===== config.mk =====
export PLATFORM = ihp-sg13g2
export DESIGN_NAME = s_box_inverse_flat
export DESIGN_NICKNAME = d
export VERILOG_FILES = /design/src/rtl/s_box_inverse_if.sv /design/src/rtl/s_box_inverse.sv /design/src/flat_wrapper.sv
export SDC_FILE = /design/constraint.sdc
export NUM_CORES = 1
export LEC_CHECK = 0
export ABC_AREA = 1
export BUFFER_PORTS_ARGS = -buffer_cell sg13g2_buf_2
export CORE_MARGIN = 35
export CORE_UTILIZATION = 40
export DETAILED_ROUTE_END_ITERATION = 8
export GPL_TIMING_DRIVEN = 0
export HOLD_SLACK_MARGIN = 0.02
export MAX_ROUTING_LAYER = Metal4
export PLACE_DENSITY = 0.65
export SLEW_MARGIN = 20
export SYNTH_ARGS = -nofsm -noshare
export SYNTH_HDL_FRONTEND = slang
export SYNTH_SLANG_ARGS = --single-unit

===== constraint.sdc =====
create_clock -name clock -period 4.2 [get_ports clock]
set_input_delay 0.84 -clock clock [delete_from_list [all_inputs] [get_ports clock]]
set_output_delay 0.84 -clock clock [all_outputs]
set_load 0.02 [all_outputs]

===== src/rtl/s_box_inverse_if.sv =====
// Byte-wide valid/ready link into and out of the inverse S-box.
// The master side is the upstream/downstream pair; the slave side is the S-box.
interface s_box_inverse_if;
    logic       input_valid;
    logic       input_ready;
    logic [7:0] input_data;
    logic       output_valid;
    logic       output_ready;
    logic [7:0] output_data;

    modport master (
        output input_valid,
        output input_data,
        output output_ready,
        input  input_ready,
        input  output_valid,
        input  output_data
    );

    modport slave (
        input  input_valid,
        input  input_data,
        input  output_ready,
        output input_ready,
        output output_valid,
        output output_data
    );
endinterface


===== src/rtl/s_box_inverse.sv =====
// Inverse AES S-box for one byte: inverse affine, then GF(2^8) inverse as x^254
// using one square and one multiply per cycle; one byte in flight at a time.
module s_box_inverse #(
    parameter logic [7:0] REDUCTION_POLY = 8'h1B
) (
    input  logic          clock,
    input  logic          reset,
    s_box_inverse_if.slave bus
);

    typedef enum logic [1:0] {IDLE, COMPUTE, DONE} state_t;

    localparam logic [7:0] INV_AFFINE_C = 8'h05;

    state_t     state_reg;
    logic [2:0] cnt_reg;
    logic [7:0] sq_reg;
    logic [7:0] acc_reg;
    logic [7:0] out_data_reg;
    logic       out_valid_reg;
    logic       in_ready_reg;

    logic [7:0] affine_b;
    logic [7:0] affine_sq;
    logic [7:0] sq_next;
    logic [7:0] acc_next;

    // Carry-less shift-and-add multiply, reducing whenever bit 7 shifts out.
    function automatic logic [7:0] gf_mul(input logic [7:0] a, input logic [7:0] b);
        logic [7:0] p;
        logic [7:0] x;
        p = 8'h00;
        x = a;
        for (int i = 0; i < 8; i++) begin
            if (b[i]) p = p ^ x;
            x = x[7] ? ({x[6:0], 1'b0} ^ REDUCTION_POLY) : {x[6:0], 1'b0};
        end
        return p;
    endfunction

    // b = rotl(s,1) ^ rotl(s,3) ^ rotl(s,6) ^ 0x05, expressed bit by bit.
    genvar gi;
    generate
        for (gi = 0; gi < 8; gi++) begin : g_inv_affine
            assign affine_b[gi] = bus.input_data[(gi + 7) % 8]
                                ^ bus.input_data[(gi + 5) % 8]
                                ^ bus.input_data[(gi + 2) % 8]
                                ^ INV_AFFINE_C[gi];
        end
    endgenerate

    assign affine_sq = gf_mul(affine_b, affine_b);
    assign sq_next   = gf_mul(sq_reg, sq_reg);
    assign acc_next  = gf_mul(acc_reg, sq_next);

    always_ff @(posedge clock) begin
        if (reset) begin
            state_reg     <= IDLE;
            cnt_reg       <= 3'd0;
            sq_reg        <= 8'h00;
            acc_reg       <= 8'h00;
            out_data_reg  <= 8'h00;
            out_valid_reg <= 1'b0;
            in_ready_reg  <= 1'b1;
        end else begin
            case (state_reg)
                IDLE: begin
                    in_ready_reg  <= 1'b1;
                    out_valid_reg <= 1'b0;
                    if (bus.input_valid && in_ready_reg) begin
                        sq_reg       <= affine_sq;
                        acc_reg      <= affine_sq;
                        cnt_reg      <= 3'd0;
                        in_ready_reg <= 1'b0;
                        state_reg    <= COMPUTE;
                    end
                end
                COMPUTE: begin
                    // acc accumulates x^(2+4+...+2^k); the sixth step closes x^254.
                    sq_reg  <= sq_next;
                    acc_reg <= acc_next;
                    cnt_reg <= cnt_reg + 3'd1;
                    if (cnt_reg == 3'd5) begin
                        out_data_reg  <= acc_next;
                        out_valid_reg <= 1'b1;
                        state_reg     <= DONE;
                    end
                end
                DONE: begin
                    if (bus.output_ready) begin
                        out_valid_reg <= 1'b0;
                        in_ready_reg  <= 1'b1;
                        state_reg     <= IDLE;
                    end
                end
                default: begin
                    state_reg     <= IDLE;
                    out_valid_reg <= 1'b0;
                    in_ready_reg  <= 1'b1;
                end
            endcase
        end
    end

    assign bus.input_ready  = in_ready_reg;
    assign bus.output_valid = out_valid_reg;
    assign bus.output_data  = out_data_reg;

endmodule


===== src/flat_wrapper.sv =====
// flat-port wrapper written by rule: the top's interface ports become plain ports
module s_box_inverse_flat 
#(
    parameter logic [7:0] REDUCTION_POLY = 8'h1B
)
  (clock, reset, bus_input_valid, bus_input_data, bus_output_ready, bus_input_ready, bus_output_valid, bus_output_data);
  s_box_inverse_if bus_i ();
  input  logic clock;
  input  logic reset;
  input wire logic [$bits(bus_i.input_valid)-1:0] bus_input_valid;
  input wire logic [$bits(bus_i.input_data)-1:0] bus_input_data;
  input wire logic [$bits(bus_i.output_ready)-1:0] bus_output_ready;
  output wire logic [$bits(bus_i.input_ready)-1:0] bus_input_ready;
  output wire logic [$bits(bus_i.output_valid)-1:0] bus_output_valid;
  output wire logic [$bits(bus_i.output_data)-1:0] bus_output_data;
  assign bus_i.input_valid = bus_input_valid;
  assign bus_i.input_data = bus_input_data;
  assign bus_i.output_ready = bus_output_ready;
  assign bus_input_ready = bus_i.input_ready;
  assign bus_output_valid = bus_i.output_valid;
  assign bus_output_data = bus_i.output_data;
  s_box_inverse #(.REDUCTION_POLY(REDUCTION_POLY)) u_core (.clock(clock), .reset(reset), .bus(bus_i));
endmodule

Word-level counts from Yosys, hierarchy flattened
Cells that the tools add are included.

storage, ports and cells
  bits in registers = 31
  bits of input ports = 12
  output and inout port bits = 10
  word-level logic and storage cells = 143

operators by class
  add/subtract/negate cells = 1
  equal/unequal tests = 6
  muxes and demuxes = 60
  bitwise logic cells = 61
  reductions and logical operators = 8

operators with widths
  kind                   count
  $mux W8                25
  $xor A8 B8 Y8          21
  $mux W5                21
  $not A4 Y4             21
  $pmux W8 S2            2
  $xor A1 B1 Y1          16
  $reduce_and A2 Y1      4
  $mux W2                3
  $pmux W2 S3            1
  $pmux W3 S2            1
  $mux W1                4
  $ne A2 B1 Y1 const B   2
  $add A3 B1 Y3 const B  1
  $eq A3 B3 Y1 const B   1
  $mux W3                1
  $not A1 Y1             3
  $pmux W1 S3            1
  $reduce_and A3 Y1      1
  $eq A2 B1 Y1 const B   1
  $eq A2 B2 Y1 const B   1
  $logic_not A2 Y1       1
  $ne A2 B2 Y1 const B   1
  $pmux W1 S2            1
  $reduce_bool A2 Y1     1
  $logic_and A1 B1 Y1    1

Depth between registers and ports, before layout
  depth after elaboration = 32
  gate-level depth with buffers = 24
  depth with buffers taken out = 23

Least setup slack after synthesis
No wires, ideal clock.

  path kind = input to register
  start = input bus_input_data[1]
  end = register u_core.sq_reg[4]
  library setup time = 0.125 ns
  arrival time = 2.213 ns
  data required time = 4.075 ns
  setup slack = 1.862 ns
  cell stages on the path = 13
  buffers on the path = 1
  path through = xnor2_1 -> xnor2_1 -> buf_1 -> xor2_1 -> xnor2_1 -> xnor2_1 -> nand2_1 -> xnor2_1 -> xnor2_1 -> nor2b_1 -> nor2_1 -> a21oi_2 -> a21oi_1

on the way
  longest elaborated chain between the ends = 21
  elaborated cells between the ends (all ways) = 37
  classes of those cells = mux (17); bitwise (20)

ends and longest elaborated chain
  what                  RTL line             RTL
  start, declared       flat_wrapper.sv:11   input wire logic [$bits(bus_i.input_data)-1:0] bus_input_data;
  $xor A1 B1 Y1         s_box_inverse.sv:46  ^ bus.input_data[(gi + 5) % 8]
  $xor A1 B1 Y1         s_box_inverse.sv:47  ^ bus.input_data[(gi + 2) % 8]
  $not A1 Y1 (no line)  --
  $not A4 Y4 (no line)  --
  $mux W5               s_box_inverse.sv:36  x = x[7] ? ({x[6:0], 1'b0} ^ REDUCTION_POLY) : {x[6:0], 1'b0};
  $not A4 Y4 (no line)  --
  $mux W5               s_box_inverse.sv:36
  $xor A8 B8 Y8         s_box_inverse.sv:35  if (b[i]) p = p ^ x;
  [... 5 more ...]      --
  $xor A8 B8 Y8         s_box_inverse.sv:35
  $mux W8               s_box_inverse.sv:35
  $xor A8 B8 Y8         s_box_inverse.sv:35
  $mux W8               s_box_inverse.sv:35
  $xor A8 B8 Y8         s_box_inverse.sv:35
  $mux W8 *             s_box_inverse.sv:35
  $mux W8 *             s_box_inverse.sv:70  if (bus.input_valid && in_ready_reg) begin
  $pmux W8 S2 *         s_box_inverse.sv:66  case (state_reg)
  end signal, assigned  s_box_inverse.sv:71  sq_reg <= affine_sq;
  end signal, assigned  s_box_inverse.sv:80  sq_reg <= sq_next;
  end, declared         s_box_inverse.sv:17  logic [7:0] sq_reg;

Mark *: on every way between the ends. The rest lies on a longest branch, timed or not. The select of a mux whose other input is x is not followed.
A chain may end at the register's enable or synchronous reset.

Worst setup path in the final report
  start = register u_core.sq_reg[6]
  end = register u_core.out_data_reg[4] (netlist: u_core.bus.output_data[4])

on the way
  longest elaborated chain between the ends = 28
  elaborated cells between the ends (all ways) = 41
  classes of those cells = mux (22); bitwise (19)

ends and longest elaborated chain
  what                  RTL line             RTL
  $mux W5               s_box_inverse.sv:36
  $xor A8 B8 Y8         s_box_inverse.sv:35
  $mux W8               s_box_inverse.sv:35
  $xor A8 B8 Y8         s_box_inverse.sv:35
  $mux W8               s_box_inverse.sv:35
  $xor A8 B8 Y8         s_box_inverse.sv:35
  $mux W8               s_box_inverse.sv:35
  $xor A8 B8 Y8         s_box_inverse.sv:35
  [... 12 more ...]     --
  $xor A8 B8 Y8         s_box_inverse.sv:35
  $mux W8               s_box_inverse.sv:35
  $xor A8 B8 Y8         s_box_inverse.sv:35
  $mux W8               s_box_inverse.sv:35
  $xor A8 B8 Y8         s_box_inverse.sv:35
  $mux W8               s_box_inverse.sv:35
  $xor A8 B8 Y8         s_box_inverse.sv:35
  $mux W8 *             s_box_inverse.sv:35
  end signal, assigned  s_box_inverse.sv:84  out_data_reg <= acc_next;
  end, declared         s_box_inverse.sv:19  logic [7:0] out_data_reg;

Mark *: on every way between the ends. The rest lies on a longest branch, timed or not.

==> summary by stage <==
Timing
Derived from the worst setup path, the maximum achievable clock frequency is 0.3763 GHz. The max-fanout violation count is 0. The worst clock skew is 0.006402 ns.

Summed over all failing endpoints, the final setup total negative slack is 0 ns. The relative max-transition margin is 0.8525. Setup repair after global routing left no endpoint under its margin. For the pin with the worst max-slew slack, the measured transition is 0.3697 ns.

For the finished layout, the period the worst path requires is ~2.7 ns. The number of max-slew violations in the final report is 0. Setup violations remaining at the end of the flow were counted as 0. The final critical-path setup slack is 1.543 ns. The count of endpoints failing hold in the final timing report is 0. The period utilization is 0.6327.

Logic synthesis
The flip-flop and latch count after synthesis is 31. For this run, the number of Yosys warnings is 1. The share of synthesized area in the top cell type comes to 0.1984.

The netlist area before placement is 7653 um2. The share of synthesized area occupied by flip-flops and latches is 0.1984. The largest area contributor in the synthesized netlist is sg13g2_dfrbpq_1. Yosys attributes the largest share of cell area to sg13g2_dfrbpq_1, sg13g2_xnor2_1, sg13g2_nand2_1, sg13g2_xor2_1, sg13g2_nand3_1.

The synthesized instance count is 661. In this run the mean area of a mapped cell was between 10 and 15 um2. The number of distinct library cells after synthesis is 30.

Placed design
The number of placed cells counting well taps is 733. The wire-length estimate of the detail-placed layout is 13.38 mm. The placed instances occupy a cell area of 8212 um2. OpenSTA, run right after detailed placement, puts the worst setup slack at 1.504 ns.

The last weighted congestion value of the routability-driven placer is 0.6325. Buffers placed on the I/O ports in this run total 20.

Global route
The initial antenna violation count came to 0. The global routing stage identified its most utilized layer as Metal2. The overall overflow remaining after global route is 0. The global-route wire length before repair is approximately 25 mm. The global routing usage summed across all routing layers is 0.06846. The via count of the first global-routing pass is 4170. The Metal3 layer usage reported by global route is 0.08042. The largest net degree at the start of global routing is 9. For this run, global-route usage on Metal2 was measured as 0.1207. The Metal4 demand-to-capacity share in global routing is 0.001119.

Critical path
The nature of the critical path startpoint is a register. STA classifies the critical path endpoint as a register. The arrival time at the worst endpoint is 2.76 ns. The start point of the critical path is u_core.sq_reg[6]. The largest fanout on the critical path is 8. The worst setup path is of the reg2reg kind. The launch point of the worst reg-to-reg path is u_core.sq_reg[6]. The setup check on the worst reg-to-reg path leaves a slack of approximately 1.5 ns.

For the worst setup path, the data required time is approximately 4.3 ns.

Clock tree
The number of buffers inserted to repair setup after CTS is 0. The H-tree depth is 3. The clock tree from TritonCTS is done.

Counting along the longest clock path gives a buffer depth of 2. The worst-skew pair later-pin latency is 0.23 ns. Clock-pin slew was measured on the worst setup and hold paths at 0.04 ns. The number of sinks handled by clock tree synthesis is 31. Gates resized during post-CTS repair numbered 0. The number of buffers inserted during clock tree synthesis is 9. The post-cts hold buffer count is 0.

The buffer cell driving the clock tree root is sg13g2_buf_4.

Floorplan
The number of top-level pins is 22. In this run the horizontal extent of the chip is 208.3 um. The floorplan step set the die height to around 210 um. For this configuration, the core starts out at a cell density of 0.4185. The area of the core is 18290 um2. The floorplan step defined a die boundary enclosing 43400 um2. The flow inserted 0 tap cells. The number of cell rows is 35.

Layout
The design area is 8348 um2. Once layout is complete, the cells apart from fillers number around 740. In the final design database the tool counted 756 nets. Of the cells placed in the final design, the portion with a size suffix greater than 1 is 0.1171. 0 antenna diodes ended up in the layout. The layout overhead on the synthesized area is 9.080%.

Route
In this run the remaining antenna-violating nets after routing total 0. For this block, the initial DRC count from the detailed router was 213. The detailed-route vias per instance is 5.633. The total iterations of the first detailed-routing run is 4.

The detail-routed net length per standard cell is 21.28 um. The final layout contains routed wiring with a total length of approximately 16 mm. The routed via count is about 4200. After detailed routing, the number of remaining DRC violations is 0.

Hold path
The worst hold path belongs to the class reg2reg. The worst hold path startpoint is u_core.bus.output_data[3].

Run status
The flow ran to the end, and the final reports show no timing, DRC or antenna violations.

Run
Across the run, the number of max-cap violations was 0.
[metal layers]
layer   vias to the layer above  wire length [um]
Metal1                     2226                 -
Metal2                     1847              8257
Metal3                      112              7011
Metal4                        0               541
Metal5                        -                 0
[logic make-up (layout without fill, tap and decap cells)]
group | count (synthesis) | count (layout) | share of synthesized area
and+or+nand+nor | 333 | 333 | 0.3537
xor gates and xnor gates | 139 | 139 | 0.2636
buffers and inverters | 90 | 142 | 0.09554
AOI/OAI and AO/OA | 67 | 67 | 0.08772
DFF | 31 | 31 | 0.1984
other | 1 | 31 | 0.0009483
[synth_stat cells, drive strengths merged]
cell type  instances
tiehi              1
nand3             62
o21ai             19
a21o               1
nor3               4
nand4              2
a21oi             41
a221oi             6
inv               61
nand2b            17
and2               2
xor2              39
nand2            200
xnor2            100
or2                3
nor2b              3
nor2              40
buf               29
dfrbpq            31
[final timing paths]
path | end | cells after the start
min | u_core.bus.output_data[3] | 2
max reg2reg | u_core.bus.output_data[4] | 21
min reg2reg | u_core.bus.output_data[3] | 2
max | u_core.bus.output_data[4] | 21
[worst max-delay path, stage by stage, from the launching register on]
cell,delay (ns)
sg13g2_dfrbpq_1,0.25
sg13g2_buf_16,0.11
sg13g2_buf_1,0.18
sg13g2_xor2_1,0.37
sg13g2_nand2_2,0.14
sg13g2_nand3_1,0.08
sg13g2_nand2_2,0.07
sg13g2_nand2_1,0.06
sg13g2_nand3_1,0.13
sg13g2_nand2_2,0.07
sg13g2_buf_8,0.08
sg13g2_buf_1,0.19
sg13g2_nand3_1,0.16
sg13g2_nand2_1,0.09
sg13g2_nand2_1,0.07
sg13g2_nand3_1,0.05
sg13g2_nand3_1,0.11
sg13g2_nand2_1,0.07
sg13g2_nand2b_2,0.05
sg13g2_nand2_2,0.06
sg13g2_nand2_2,0.06
sg13g2_a21oi_2,0.06
[through the flow]
step,util,hold WS [ns]
after global routing,0.4564,0.3261
after floorplan,-,0.2939
after CTS,0.4564,0.3135
after detailed placement,0.4490,0.3023
after global placement,0.4403,0.2967
final,0.4564,0.3096
[layout make-up]
class                      instances  area [um2]
sequential                        31        1519
timing repair buffer              42       341.1
clock buffer                       9       130.6
tie                               31       225.0
fill                            1182        9941
buffer                            29       381.0
inverter                          61       350.2
multi-input combinational        539        5396
clock inverter                     1       5.443
[placed cells by master, fill, tap and decap left out]
cell type	Yosys	final
sg13g2_buf_8	4	4
sg13g2_nor3_1	4	4
sg13g2_tiehi	1	31
sg13g2_nand2_1	175	175
sg13g2_inv_1	55	56
sg13g2_inv_2	4	4
sg13g2_nand2b_2	1	1
sg13g2_nand2b_1	16	16
sg13g2_and2_1	2	2
sg13g2_buf_1	14	36
sg13g2_o21ai_1	19	19
sg13g2_nand4_1	2	2
sg13g2_nor2b_2	1	1
sg13g2_buf_16	1	1
sg13g2_nand2_2	25	25
sg13g2_a21o_1	1	1
sg13g2_dfrbpq_1	31	31
sg13g2_buf_2	1	21
sg13g2_buf_4	9	18
sg13g2_a21oi_2	5	5
sg13g2_or2_1	3	3
sg13g2_a221oi_1	6	6
sg13g2_inv_4	2	2
sg13g2_nor2b_1	2	2
sg13g2_xor2_1	39	39
sg13g2_nand3_1	62	62
sg13g2_a21oi_1	36	36
sg13g2_xnor2_1	100	100
sg13g2_nor2_2	5	5
sg13g2_nor2_1	35	35
Power is left out: the tool's default activity adds up to more than one toggle a clock period on the data nets, which glitch-free logic cannot reach.
